==> src/rtl/alu_flagged_seq.sv <==
// alu_flagged_seq: registered ALU with status flags. All operations except
// MUL complete in one cycle; MUL runs a shift-add loop, one multiplier bit per
// cycle, during which the block refuses new requests.
module alu_flagged_seq #(
   parameter int WIDTH = 4
) (
   input  logic             clk,
   input  logic             rst_n,
   input  logic             in_valid,
   output logic             in_ready,
   input  logic [WIDTH-1:0] a,
   input  logic [WIDTH-1:0] b,
   input  logic [2:0]       sel,
   output logic             out_valid,
   output logic [WIDTH-1:0] y,
   output logic [WIDTH:0]   full_result,
   output logic             zero,
   output logic             negative,
   output logic             carry,
   output logic             overflow,
   output logic             busy
);

   typedef enum logic [2:0] {
      OP_ADD = 3'b000,
      OP_SUB = 3'b001,
      OP_AND = 3'b010,
      OP_OR  = 3'b011,
      OP_XOR = 3'b100,
      OP_ADC = 3'b101,
      OP_MUL = 3'b110,
      OP_SHL = 3'b111
   } op_t;

   typedef enum logic {
      IDLE,
      MUL_BUSY
   } state_t;

   localparam int CNT_W = (WIDTH > 2) ? $clog2(WIDTH) : 1;
   localparam logic [CNT_W-1:0] LAST_STEP = CNT_W'(WIDTH - 1);

   state_t             state;
   state_t             state_next;
   logic               mul_done;
   logic               accept;
   logic               start_mul;

   logic [WIDTH:0]     op_full;
   logic               op_carry;
   logic               op_ovf;

   logic [2*WIDTH-1:0] acc;
   logic [2*WIDTH-1:0] acc_next;
   logic [2*WIDTH-1:0] mcand_sh;
   logic [WIDTH-1:0]   mplier;
   logic [CNT_W-1:0]   step;
   logic               mul_carry;

   assign in_ready  = (state == IDLE);
   assign busy      = (state == MUL_BUSY);
   assign accept    = in_valid && in_ready;
   assign start_mul = accept && (op_t'(sel) == OP_MUL);

   // State register; reset is sampled on the clock edge.
   always_ff @(posedge clk) begin
      if (!rst_n) state <= IDLE;
      else        state <= state_next;
   end

   // Next state: leave IDLE on an accepted MUL, return after the last step.
   always_comb begin
      state_next = state;
      mul_done   = 1'b0;
      case (state)
         IDLE:     if (start_mul) state_next = MUL_BUSY;
         MUL_BUSY: begin
            if (step == LAST_STEP) begin
               state_next = IDLE;
               mul_done   = 1'b1;
            end
         end
         default:  state_next = IDLE;
      endcase
   end

   // Single-cycle result, carry and signed overflow for the current request.
   // ADC reads the carry flag register, i.e. the value held at accept time.
   always_comb begin
      op_full  = '0;
      op_carry = 1'b0;
      op_ovf   = 1'b0;
      case (op_t'(sel))
         OP_ADD: begin
            op_full  = {1'b0, a} + {1'b0, b};
            op_carry = op_full[WIDTH];
            op_ovf   = (a[WIDTH-1] == b[WIDTH-1]) && (op_full[WIDTH-1] != a[WIDTH-1]);
         end
         OP_ADC: begin
            op_full  = {1'b0, a} + {1'b0, b} + {{WIDTH{1'b0}}, carry};
            op_carry = op_full[WIDTH];
            op_ovf   = (a[WIDTH-1] == b[WIDTH-1]) && (op_full[WIDTH-1] != a[WIDTH-1]);
         end
         OP_SUB: begin
            op_full  = {1'b0, a} - {1'b0, b};
            op_carry = op_full[WIDTH];
            op_ovf   = (a[WIDTH-1] != b[WIDTH-1]) && (op_full[WIDTH-1] != a[WIDTH-1]);
         end
         OP_AND: op_full = {1'b0, a & b};
         OP_OR:  op_full = {1'b0, a | b};
         OP_XOR: op_full = {1'b0, a ^ b};
         OP_SHL: begin
            op_full  = {a, 1'b0};
            op_carry = a[WIDTH-1];
         end
         OP_MUL: op_full = '0;
         default: op_full = '0;
      endcase
   end

   // One shift-add step: add the shifted multiplicand when the current
   // multiplier LSB is set.
   assign acc_next  = acc + (mplier[0] ? mcand_sh : '0);
   assign mul_carry = |acc_next[2*WIDTH-1:WIDTH];

   // Multiplier working registers: load on accept, step once per busy cycle.
   // NOTE: these carry no reset; they are always loaded on accept before being read.
   always_ff @(posedge clk) begin
      if (start_mul) begin
         acc      <= '0;
         mcand_sh <= {{WIDTH{1'b0}}, a};
         mplier   <= b;
         step     <= '0;
      end else if (state == MUL_BUSY) begin
         acc      <= acc_next;
         mcand_sh <= mcand_sh << 1;
         mplier   <= mplier >> 1;
         step     <= step + 1'b1;
      end
   end

   // Output registers: written only when a result completes, held otherwise;
   // out_valid is a one-cycle pulse.
   always_ff @(posedge clk) begin
      if (!rst_n) begin
         out_valid   <= 1'b0;
         y           <= '0;
         full_result <= '0;
         zero        <= 1'b0;
         negative    <= 1'b0;
         carry       <= 1'b0;
         overflow    <= 1'b0;
      end else begin
         out_valid <= 1'b0;
         if (mul_done) begin
            out_valid   <= 1'b1;
            y           <= acc_next[WIDTH-1:0];
            full_result <= {mul_carry, acc_next[WIDTH-1:0]};
            zero        <= (acc_next[WIDTH-1:0] == '0);
            negative    <= acc_next[WIDTH-1];
            carry       <= mul_carry;
            overflow    <= 1'b0;
         end else if (accept && !start_mul) begin
            out_valid   <= 1'b1;
            y           <= op_full[WIDTH-1:0];
            full_result <= {op_carry, op_full[WIDTH-1:0]};
            zero        <= (op_full[WIDTH-1:0] == '0);
            negative    <= op_full[WIDTH-1];
            carry       <= op_carry;
            overflow    <= op_ovf;
         end
      end
   end

endmodule

==> config.mk <==
export PLATFORM = asap7
export DESIGN_NAME = alu_flagged_seq
export DESIGN_NICKNAME = d
export VERILOG_FILES = /design/src/rtl/alu_flagged_seq.sv
export SDC_FILE = /design/constraint.sdc
export NUM_CORES = 1
export LEC_CHECK = 0
export ABC_CLOCK_PERIOD_IN_PS = 770
export CAP_MARGIN = 20
export CORE_MARGIN = 2
export CORE_UTILIZATION = 38
export CORNER = BC
export DETAILED_ROUTE_END_ITERATION = 10
export DONT_BUFFER_PORTS = 1
export GPL_TIMING_DRIVEN = 0
export SETUP_SLACK_MARGIN = 2.0
export SYNTH_ARGS = -nofsm -noshare
export SYNTH_HDL_FRONTEND = slang
export SYNTH_SLANG_ARGS = --single-unit
==> constraint.sdc <==
# times in ps, capacitances in fF
create_clock -name clk -period 770 [get_ports clk]
set_input_delay 154 -clock clk [delete_from_list [all_inputs] [get_ports clk]]
set_output_delay 154 -clock clk [all_outputs]
set_load 2 [all_outputs]
==> results of run 1 <==
==> per-stage QoR <==
step,util (%),hold WS [ps]
2_1_floorplan,-,35.8
3_3_place_gp,41.7,37.0
3_5_place_dp,41.7,37.1
4_1_cts,42.5,36.8
5_1_grt,42.5,38.2
6_report,42.5,37.3
==> cells in the mapped netlist (2+ instances only) <==
library cell / instances
BUFx3: 4
OR5x1: 3
OAI21x1: 14
BUFx6f: 4
BUFx2: 15
XOR2x2: 5
OR2x2: 11
AO221x1: 10
INVx1: 39
FAx1: 6
AO32x1: 4
MAJx2: 9
AOI21x1: 3
AND4x1: 4
AND2x2: 11
NOR2x1: 13
AO21x1: 8
AND3x1: 16
OA211x2: 9
AOI211x1: 4
OR3x1: 17
OR4x1: 5
OA21x2: 13
OA31x2: 2
XNOR2x1: 4
DFFHQNx1: 31
NAND2x1: 7
XNOR2x2: 10
==> routing by layer <==
metal | vias to the layer above | wire, um | global-route usage (%) | part of all wire [%]
M7 | - | 0 | 0 | 0
M6 | 0 | 0 | 0 | 0
M5 | 0 | 13 | 1.05 | 1.7
M4 | 14 | 89 | 2.16 | 12
M3 | 157 | 335 | 8.56 | 44
M2 | 1463 | 322 | 11.9 | 42
M1 | 1011 | - | - | -
==> report_power, final <==
| group | internal (W) | switching (W) | total [W] |
|---|---|---|---|
| registers | 0.0000815 | 0.0000120 | 0.0000935 |
| logic | 0.0000465 | 0.0000456 | 0.0000921 |
| clock network | 0.0000206 | 0.0000214 | 0.0000419 |
| total | 0.000149 | 0.0000789 | 0.000228 |
==> registers in the layout, indices dropped and copies added, names as in the netlist <==
name / count
zero: 1
mcand_sh: 8
step: 2
overflow: 1
acc: 8
full_result: 2
y: 3
out_valid: 1
busy: 1
mplier: 4
==> worst reg2reg max path, stage by stage (launching register included) <==
cell and delay [ps]:
DFFHQNx1 37, BUFx3 20, BUFx3 22, NOR2x1 18
FAx1 24, MAJx2 28, MAJx2 21, MAJx2 21
MAJx2 21, FAx1 18, XOR2x2 30, XNOR2x2 25
OR4x1 30, OR4x1 27, OA21x2 14, AO32x1 23
==> layout make-up <==
type,count,area (um^2),share of cell area (%)
buffer,23,2.03,5.22
clock buffer,7,0.714,1.84
inverter,39,1.71,4.40
multi-input combinational,199,23.3,60.0
sequential,31,9.04,23.3
tap,70,2.04,5.26
==> cells by family (layout without fill, tap and decap cells) <==
group                      Yosys count  after routing
AOI/OAI and AO/OA                   74             74
xor gates and xnor gates            19             19
adders and majority gates           15             15
buffers and inverters               62             69
DFF                                 31             31
and+or+nand+nor                     91             91
==> worst max path at each step <==
stage	from	endpoint	slack, ps	depth (start not counted)
after floorplan	a[0]	zero$_SDFFE_PN0P_	368	10
after global placement	a[0]	zero$_SDFFE_PN0P_	348	10
after detailed placement	a[0]	zero$_SDFFE_PN0P_	348	10
after CTS	mplier[0]$_DFFE_PP_	full_result[4]$_SDFFE_PN0P_	392	15
after global routing	mplier[0]$_DFFE_PP_	full_result[4]$_SDFFE_PN0P_	380	15
final	a[0]	zero$_SDFFE_PN0P_	391	10
==> metrics, run 1 <==
status finished, final reports clean; # port buffers 0; largest family of logic cells by synthesized area compound AO/OA/AOI/OAI gates; r2r startpoint mplier[0]$_DFFE_PP_; Yosys reg bits 31; Mapped Nets 312; Final Setup Violations 0; RSZ-0062 raised after global routing false; yosys warns 1; top cell type's share of synthesized area 25.1%; cts bufs inserted 5; CTS tree built; die area roughly 190 um^2; slowest CP cell FAx1; CP top delay family adder cells; Core ar. just over 90 um^2; Peak Freq 2.64 GHz; pins over their slew limit 0; CP peak stage delay 84 ps; Clock Tree Buf Depth 2; hold_buf cts 0; Max-Cap Viols 0; post-synthesis compound-gate area fraction 26.1%; register area share after synthesis approximately 25%; die height roughly 14 um; setup TNS 0 ps; commonest cells after routing, fill and taps aside INVx1, DFFHQNx1, BUFx2; Final HPWL DP about 590 um; drt total wl 761 um; post-CTS sizing 0; # rows 35; dpl cells 362; # Post-CTS Setup Buffers 0; Least-Margin Pin Slew ~110 ps; H-tree depth 2; Post-Layout Inst Area 38.8 um^2; endpoint class of the critical path register; Worst Path Arrival 409 ps; Routed WL per cell between 2 and 2.5 um; asr flop ratio synth 0%; vias in the first global route 2,310; maximum VDD drop 0.00124 V; post-synthesis simple-gate area fraction 23.1%; GRT Total Usage 4.85%; area leader, netlist DFFHQNx1; first drt pass iteration count 4; global-route wire length before repair roughly 1.2 mm; commonest non-fill, non-tap cell in the layout INVx1; number of distinct library cells after synthesis 39; Post-Syn Area 36.0 um^2; Final ANT Viol Nets 0; largest net degree at the start of global routing 11; Antenna Cells 0; R2R Setup Slk 391 ps; Residual DRC 0; crit path cell chain AND2x2 > MAJx2 > MAJx2 > INVx1 > FAx1 > AND3x1 > OR3x1 > AOI211x1 > AO31x2 > OA211x2; starting density of the core 39.5%; Fillers 457; Final #Nets 319; final worst setup slack between 300 and 400 ps; Power Total 0.000228 W; xor-xnor portion of the synthesized cell area 8.62%; Static Leak roughly 24 nW; top cells by area, synth DFFHQNx1, INVx1, OAI21x1; Mapped Cells 292; syn avg cell area 0.123 um^2; startpoint types input pin; worst hold stages 1; Final Cycle Share 49.3%; critical path class in2reg; CTS sink cnt 31; layout cell share with drive strength beyond 1 a little over a third; HP Start mcand_sh[6]$_SDFFE_PP0P_; final hold vios 0; vias post-DR 2,645; RD Place Congestion around 0.55; worst skew pair latency about 37 ps; Period minus WS final 379 ps; CTS clk-pin slew, worst paths 21 ps; Area Overhead vs Synth 7.64%; worst path buffer plus inverter count 1; Final Non-Filler Cells 369; clk root buf BUFx2; reg2reg path depth 15; Hold WC Path Type reg2reg; crit path max fanout 7; Starting DRT DRC Count 57; Post-Place Worst Slack about 350 ps; Final Skew about 2.9 ps; max_slew headroom 66.0%; Hold EP mcand_sh[7]$_SDFFE_PP0P_; Area after DPL roughly 38 um^2; drt via density 7.17; total gr overflow 0; CP most frequent cell MAJx2; IO Pins 30; Die Wd 13.7 um; Req. time, crit path approximately 800 ps; R2R Path End full_result[4]$_SDFFE_PN0P_; Adder-Cell Fraction of Synth Area 6.67%; P per Cell Area 5870 nW/um^2; Main synth FF type DFFHQNx1
(Power assumes the default switching activity.)
==> inputs of run 2 (changes only) <==
- ABC_CLOCK_PERIOD_IN_PS: 770 -> 310
- clock period: 770 -> 310 ps (I/O delays scaled with it)
==> metrics, run 2 (synthesis results as in run 1) <==
Power Total 0.000574 W (was 0.000228 W); IO Pins 30 (unchanged); Max-Cap Viols 0 (unchanged); Final ANT Viol Nets 0 (unchanged); final worst setup slack -50.7 ps (was 391 ps); layout cell share with drive strength beyond 1 37.1% (was 35.5%); pins over their slew limit 0 (unchanged); CTS clk-pin slew, worst paths 23 ps (was 21 ps); Die Wd 13.7 um (unchanged); cts bufs inserted 5 (unchanged); Static Leak 25.0 nW (was 24.5 nW); reg2reg path depth 15 (unchanged); startpoint types register (was input pin); Antenna Cells 0 (unchanged); CTS tree built (unchanged); CTS sink cnt 31 (unchanged); Largest regs acc x8, mcand_sh x8, mplier x4 (unchanged); first drt pass iteration count 4 (unchanged); status finished, violations left (was finished, final reports clean); drt via density 7.09 (was 7.17); GRT Total Usage 4.81% (was 4.85%); r2r startpoint mplier[0]$_DFFE_PP_ (unchanged); Peak Freq 2.77 GHz; Final HPWL DP 597 um (was 594 um); RSZ-0062 raised after global routing true (was false); drt total wl 763 um (was 761 um); Final Non-Filler Cells 372 (was 369); Req. time, crit path 348 ps (was 800 ps); P per Cell Area 14,600 nW/um^2 (was 5870 nW/um^2); total gr overflow 0 (unchanged); M2 wire length 318 um (was 322 um); vias post-DR 2,637 (was 2,645); starting density of the core 39.5% (unchanged); final hold vios 0 (unchanged); Final Setup Violations 1 (was 0); commonest cells after routing, fill and taps aside INVx1, DFFHQNx1, BUFx2 (unchanged); Hold WC Path Type in2reg (was reg2reg); violated checks setup timing; beginning of the critical path mplier[0]$_DFFE_PP_ (was a[0]); global-route wire length before repair 1.21 mm (was 1.22 mm); RD Place Congestion 0.542 (was 0.553); critical path class reg2reg (was in2reg); crit path capture full_result[4]$_SDFFE_PN0P_ (was zero$_SDFFE_PN0P_); largest net degree at the start of global routing 11 (unchanged); Core ar. 91.3 um^2 (unchanged); hold_buf cts 0 (unchanged); M4 wire length 80 um (was 89 um); vias in the first global route 2,320 (was 2,310); dpl cells 362 (unchanged); Final #Nets 321 (was 319); M3 Routed Length 348 um (was 335 um); Routed WL per cell 2.05 um (was 2.06 um); Final Skew 3.79 ps (was 2.93 ps); Worst Path Arrival 399 ps (was 409 ps); worst skew pair latency 38 ps (was 37 ps); Least-Margin Pin Slew 110 ps (was 109 ps); crit path max fanout 4 (was 7); maximum VDD drop 0.00367 V (was 0.00124 V); Period minus WS final 361 ps; # rows 35 (unchanged); R2R Setup Slk -51 ps (was 391 ps); die area 189 um^2 (unchanged); Area Overhead vs Synth 8.82% (was 7.64%); H-tree depth 2 (unchanged); endpoint class of the critical path register (unchanged); Residual DRC 0 (unchanged); die height 13.7 um (unchanged); clk root buf BUFx2 (unchanged); Final Cycle Share 116%; commonest non-fill, non-tap cell in the layout INVx1 (unchanged); max_slew headroom 65.6% (was 66.0%); # port buffers 0 (unchanged); R2R Path End full_result[4]$_SDFFE_PN0P_ (unchanged); Starting DRT DRC Count 40 (was 57); Clock Tree Buf Depth 2 (unchanged)
run 2: cell count changes in the layout (fill, tap and decap cells not counted), sizes merged:
| cell | change |
|---|---|
| BUF | +2 |
| INV | +1 |
run 2: worst min-delay path by stage:
stage / start / endpoint / slack [ps] / cells after the start
2_1_floorplan: mcand_sh[5]$_SDFFE_PP0P_ / mcand_sh[6]$_SDFFE_PP0P_ / 36 / 1
3_3_place_gp: mcand_sh[6]$_SDFFE_PP0P_ / mcand_sh[7]$_SDFFE_PP0P_ / 37 / 1
3_5_place_dp: mcand_sh[5]$_SDFFE_PP0P_ / mcand_sh[6]$_SDFFE_PP0P_ / 37 / 1
4_1_cts: rst_n / busy$_SDFF_PN0_ / 22 / 1
5_1_grt: rst_n / busy$_SDFF_PN0_ / 21 / 1
6_report: rst_n / busy$_SDFF_PN0_ / 23 / 1
run 2: critical path: stages, from the launching register on:
cell and delay, ps:
DFFHQNx1 37, BUFx3 17, OR3x1 27, INVx2 10
FAx1 19, MAJx2 25, MAJx2 21, MAJx2 21
MAJx2 21, FAx1 17, XOR2x2 29, XNOR2x2 25
OR4x1 28, OR4x1 27, OA21x2 14, AO32x1 23
run 2: stage by stage:
| step | setup slack, ps | area (um^2) | TNS [ps] | utilization, % | hold WS (ps) |
|---|---|---|---|---|---|
| finish | -50.7 | 39.2 | -50.7 | 42.9 | 22.6 |
| global route | -62.5 | 39.2 | -62.5 | 42.9 | 20.7 |
| CTS | -55.1 | 39.0 | -55.1 | 42.7 | 21.9 |
| detailed placement | -63.6 | 38.2 | -104 | 41.8 | 37.5 |
| global placement | -60.8 | 38.2 | -88.9 | 41.8 | 37.0 |
| floorplan | -48.6 | 36.1 | -48.6 | - | 35.8 |
run 2: report_power, final:
part	total, W	switching [W]	leakage [nW]	internal, W
Combinational	0.000232	0.000114	19.4	0.000119
Sequential	0.000233	0.0000303	5.00	0.000202
Clock	0.000109	0.0000563	0.582	0.0000528
Total	0.000574	0.000200	25.0	0.000374
run 2: per-layer routing:
metal	up-vias	share of wire (%)	global-route usage [%]
M1	1016	-	-
M2	1464	42	11.4
M3	142	46	8.98
M4	15	10	1.89
M5	0	2.0	1.20
M6	0	0	0
M7	-	0	0
run 2: layout make-up:
type	count	area (um^2)
tap	70	2.04
multi-input combinational	199	23.4
clock buffer	7	0.714
timing repair buffer	2	0.175
buffer	23	2.06
fill	503	52.1
sequential	31	9.04
clock inverter	1	0.0729
inverter	39	1.74
run 2: what timing repair did:
item | 4_1_cts | 5_1_grt
setup endpoints to repair | 1 | 1
setup buffers | 1 | 1
pin swaps | 2 | 1
resized for setup | 1 | 2
gates cloned | 0 | 0
==> inputs of run 3 (changes only) <==
==> constraint.sdc (replaced) <==
# times in ps, capacitances in fF
create_clock -name clk -period 310 [get_ports clk]
set_input_delay 31 -clock clk [delete_from_list [all_inputs] [get_ports clk]]
set_output_delay 31 -clock clk [all_outputs]
set_load 2 [all_outputs]
==> metrics, run 3 (synthesis results as in run 1) <==
Max-Cap Viols 0 (unchanged); status finished, violations left (unchanged); Residual DRC 0 (unchanged); pins over their slew limit 0 (unchanged); M2 wire length 340 um (was 318 um); Antenna Cells 0 (unchanged); CTS tree built (unchanged); M4 wire length 75 um (was 80 um); die area 189 um^2 (unchanged); final hold vios 0 (unchanged); CP most frequent cell MAJx2 (unchanged); vias in the first global route 2,360 (was 2,320); Hold WC Path Type in2reg (unchanged); # rows 35 (unchanged); IO Pins 30 (unchanged); M4 Use GR 2.22% (was 1.89%); Post-Place Worst Slack -64.7 ps (was -63.6 ps); Static Leak 25.3 nW (was 25.0 nW); critical path class reg2reg (unchanged); sw frac 34.8% (was 34.9%); maximum VDD drop 0.00336 V (was 0.00367 V); cts bufs inserted 5 (unchanged); commonest cells after routing, fill and taps aside INVx1, DFFHQNx1, BUFx2 (unchanged); Core ar. 91.3 um^2 (unchanged); Final HPWL DP 584 um (was 597 um); M3 GRT Util 8.61% (was 8.98%); Die Wd 13.7 um (unchanged); HP Start rst_n (unchanged); CTS sink cnt 31 (unchanged); crit path max fanout 3 (was 4); vias post-DR 2,591 (was 2,637); Largest regs acc x8, mcand_sh x8, mplier x4 (unchanged); M3 Routed Length 332 um (was 348 um); startpoint types register (unchanged); Area Overhead vs Synth 10.1% (was 8.82%); layout cell share with drive strength beyond 1 37.7% (was 37.1%); Starting DRT DRC Count 19 (was 40); Final Setup Violations 1 (unchanged); slowest CP cell DFFHQNx1 (unchanged); RD Place Congestion 0.554 (was 0.542); Peak Freq 2.80 GHz (was 2.77 GHz); Worst Path Arrival 396 ps (was 399 ps); final worst setup slack -47.7 ps (was -50.7 ps); Routed WL per cell 2.02 um (was 2.05 um); drt total wl 763 um (unchanged); endpoint class of the critical path register (unchanged); worst skew pair latency 38 ps (about the same); violated checks setup timing (unchanged); # port buffers 0 (unchanged); Final Cycle Share 115% (was 116%); drt via density 6.85 (was 7.09); H-tree depth 2 (unchanged); Least-Margin Pin Slew 105 ps (was 110 ps); P per Cell Area 14,600 nW/um^2 (about the same); global-route wire length before repair 1.23 mm (was 1.21 mm); first drt pass iteration count 3 (was 4); largest net degree at the start of global routing 11 (unchanged); Power Total 0.000579 W (was 0.000574 W); clk root buf BUFx2 (unchanged); Final Skew 2.71 ps (was 3.79 ps); Util after Layout 43.4% (was 42.9%); Period minus WS final 358 ps (was 361 ps); grt M2 use 12.0% (was 11.4%); combinational power share 40.7% (was 40.4%); Min Hold Slack 2.43 ps (was 22.6 ps); beginning of the critical path mplier[0]$_DFFE_PP_ (unchanged); register area 9.04 um^2 (unchanged); Req. time, crit path 348 ps (about the same); Flop pwr share 40.3% (was 40.5%); r2r startpoint mplier[0]$_DFFE_PP_ (unchanged); R2R Setup Slk -48 ps (was -51 ps); crit path cell chain BUFx6f > OR3x1 > INVx1 > FAx1 > MAJx2 > MAJx2 > MAJx2 > MAJx2 > FAx1 > XOR2x2 > XNOR2x2 > OR4x1 > OR4x1 > OA21x2 > AO32x1 (was BUFx3 > OR3x1 > INVx2 > FAx1 > MAJx2 > MAJx2 > MAJx2 > MAJx2 > FAx1 > XOR2x2 > XNOR2x2 > OR4x1 > OR4x1 > OA21x2 > AO32x1); die height 13.7 um (unchanged); GRT Total Usage 4.90% (was 4.81%); multi-input logic area 23.3 um^2 (was 23.4 um^2); Clock Tree Buf Depth 2 (unchanged); CTS clk-pin slew, worst paths 24 ps (was 23 ps); max_slew headroom 67.1% (was 65.6%); Final ANT Viol Nets 0 (unchanged); GR peak layer M2 (unchanged); Net Sw Power 0.000202 W (was 0.000200 W); CP peak stage delay 40 ps (was 37 ps); RSZ-0062 raised after global routing true (unchanged); commonest non-fill, non-tap cell in the layout INVx1 (unchanged); Fillers 471 (was 503); cell-internal power 0.000377 W (was 0.000374 W); total gr overflow 0 (unchanged); Final #Nets 327 (was 321); clock power share 19.0% (about the same); starting density of the core 39.5% (unchanged)
==> run 3: cell count changes in the layout (fill, tap and decap cells not counted), sizes merged <==
cell  before  now
BUF       32   38
==> run 3: timing repair <==
action / in CTS / in global routing
endpoints found under the setup margin: 1 / 1
setup buffers: 3 / 0
hold buffers: 5 / 0
pin swaps: 2 / 0
cloned: 0 / 0
endpoints found under the hold margin: 6 / 0
resized for setup: 4 / 0
==> run 3: path summary, 6_finish.rpt <==
check,end,cells past startpoint
min reg2reg,mcand_sh[6]$_SDFFE_PP0P_,1
max reg2reg,full_result[4]$_SDFFE_PN0P_,15
max,full_result[4]$_SDFFE_PN0P_,15
min,y[2]$_SDFFE_PN0P_,1
==> run 3: worst max-delay path, delay by kind of cell, from the launching register on <==
kind	cells	cell delay (ps)
buffers and inverters	2	26
AOI/OAI and AO/OA	2	37
adders and majority gates	6	123
xor gates and xnor gates	2	54
and+or+nand+nor	3	77
DFF	1	40
==> run 3: layout make-up <==
class,instances,area share (%)
sequential,31,22.8
inverter,39,4.30
buffer,23,5.40
clock buffer,7,1.80
multi-input combinational,199,58.8
timing repair buffer,8,1.58
clock inverter,1,0.184
tap,70,5.15
==> run 3: metrics by stage <==
step | cell area [um^2] | TNS (ps) | instances
3_3_place_gp | 38.1 | -64.0 | 362
6_report | 39.7 | -47.7 | 378
3_5_place_dp | 38.1 | -64.7 | 362
2_1_floorplan | 36.0 | -48.6 | 292
5_1_grt | 39.7 | -58.3 | 378
4_1_cts | 39.7 | -48.6 | 378
==> run 3: power groups by stage <==
stage	sequential [W]	clock [W]	combinational, W
after global routing	0.000236	0.000117	0.000247
after detailed placement	0.000239	0	0.000227
final	0.000233	0.000110	0.000236
after CTS	0.000233	0.000112	0.000237
after floorplan	0.000235	0	0.000210
after global placement	0.000238	0	0.000227
==> run 3: routing by layer <==
metal  up-vias  share of wire [%]
M5           0                2.0
M2        1429                 45
M3         118                 44
M6           0                  0
M7           -                  0
M1        1028                  -
M4          16                9.8
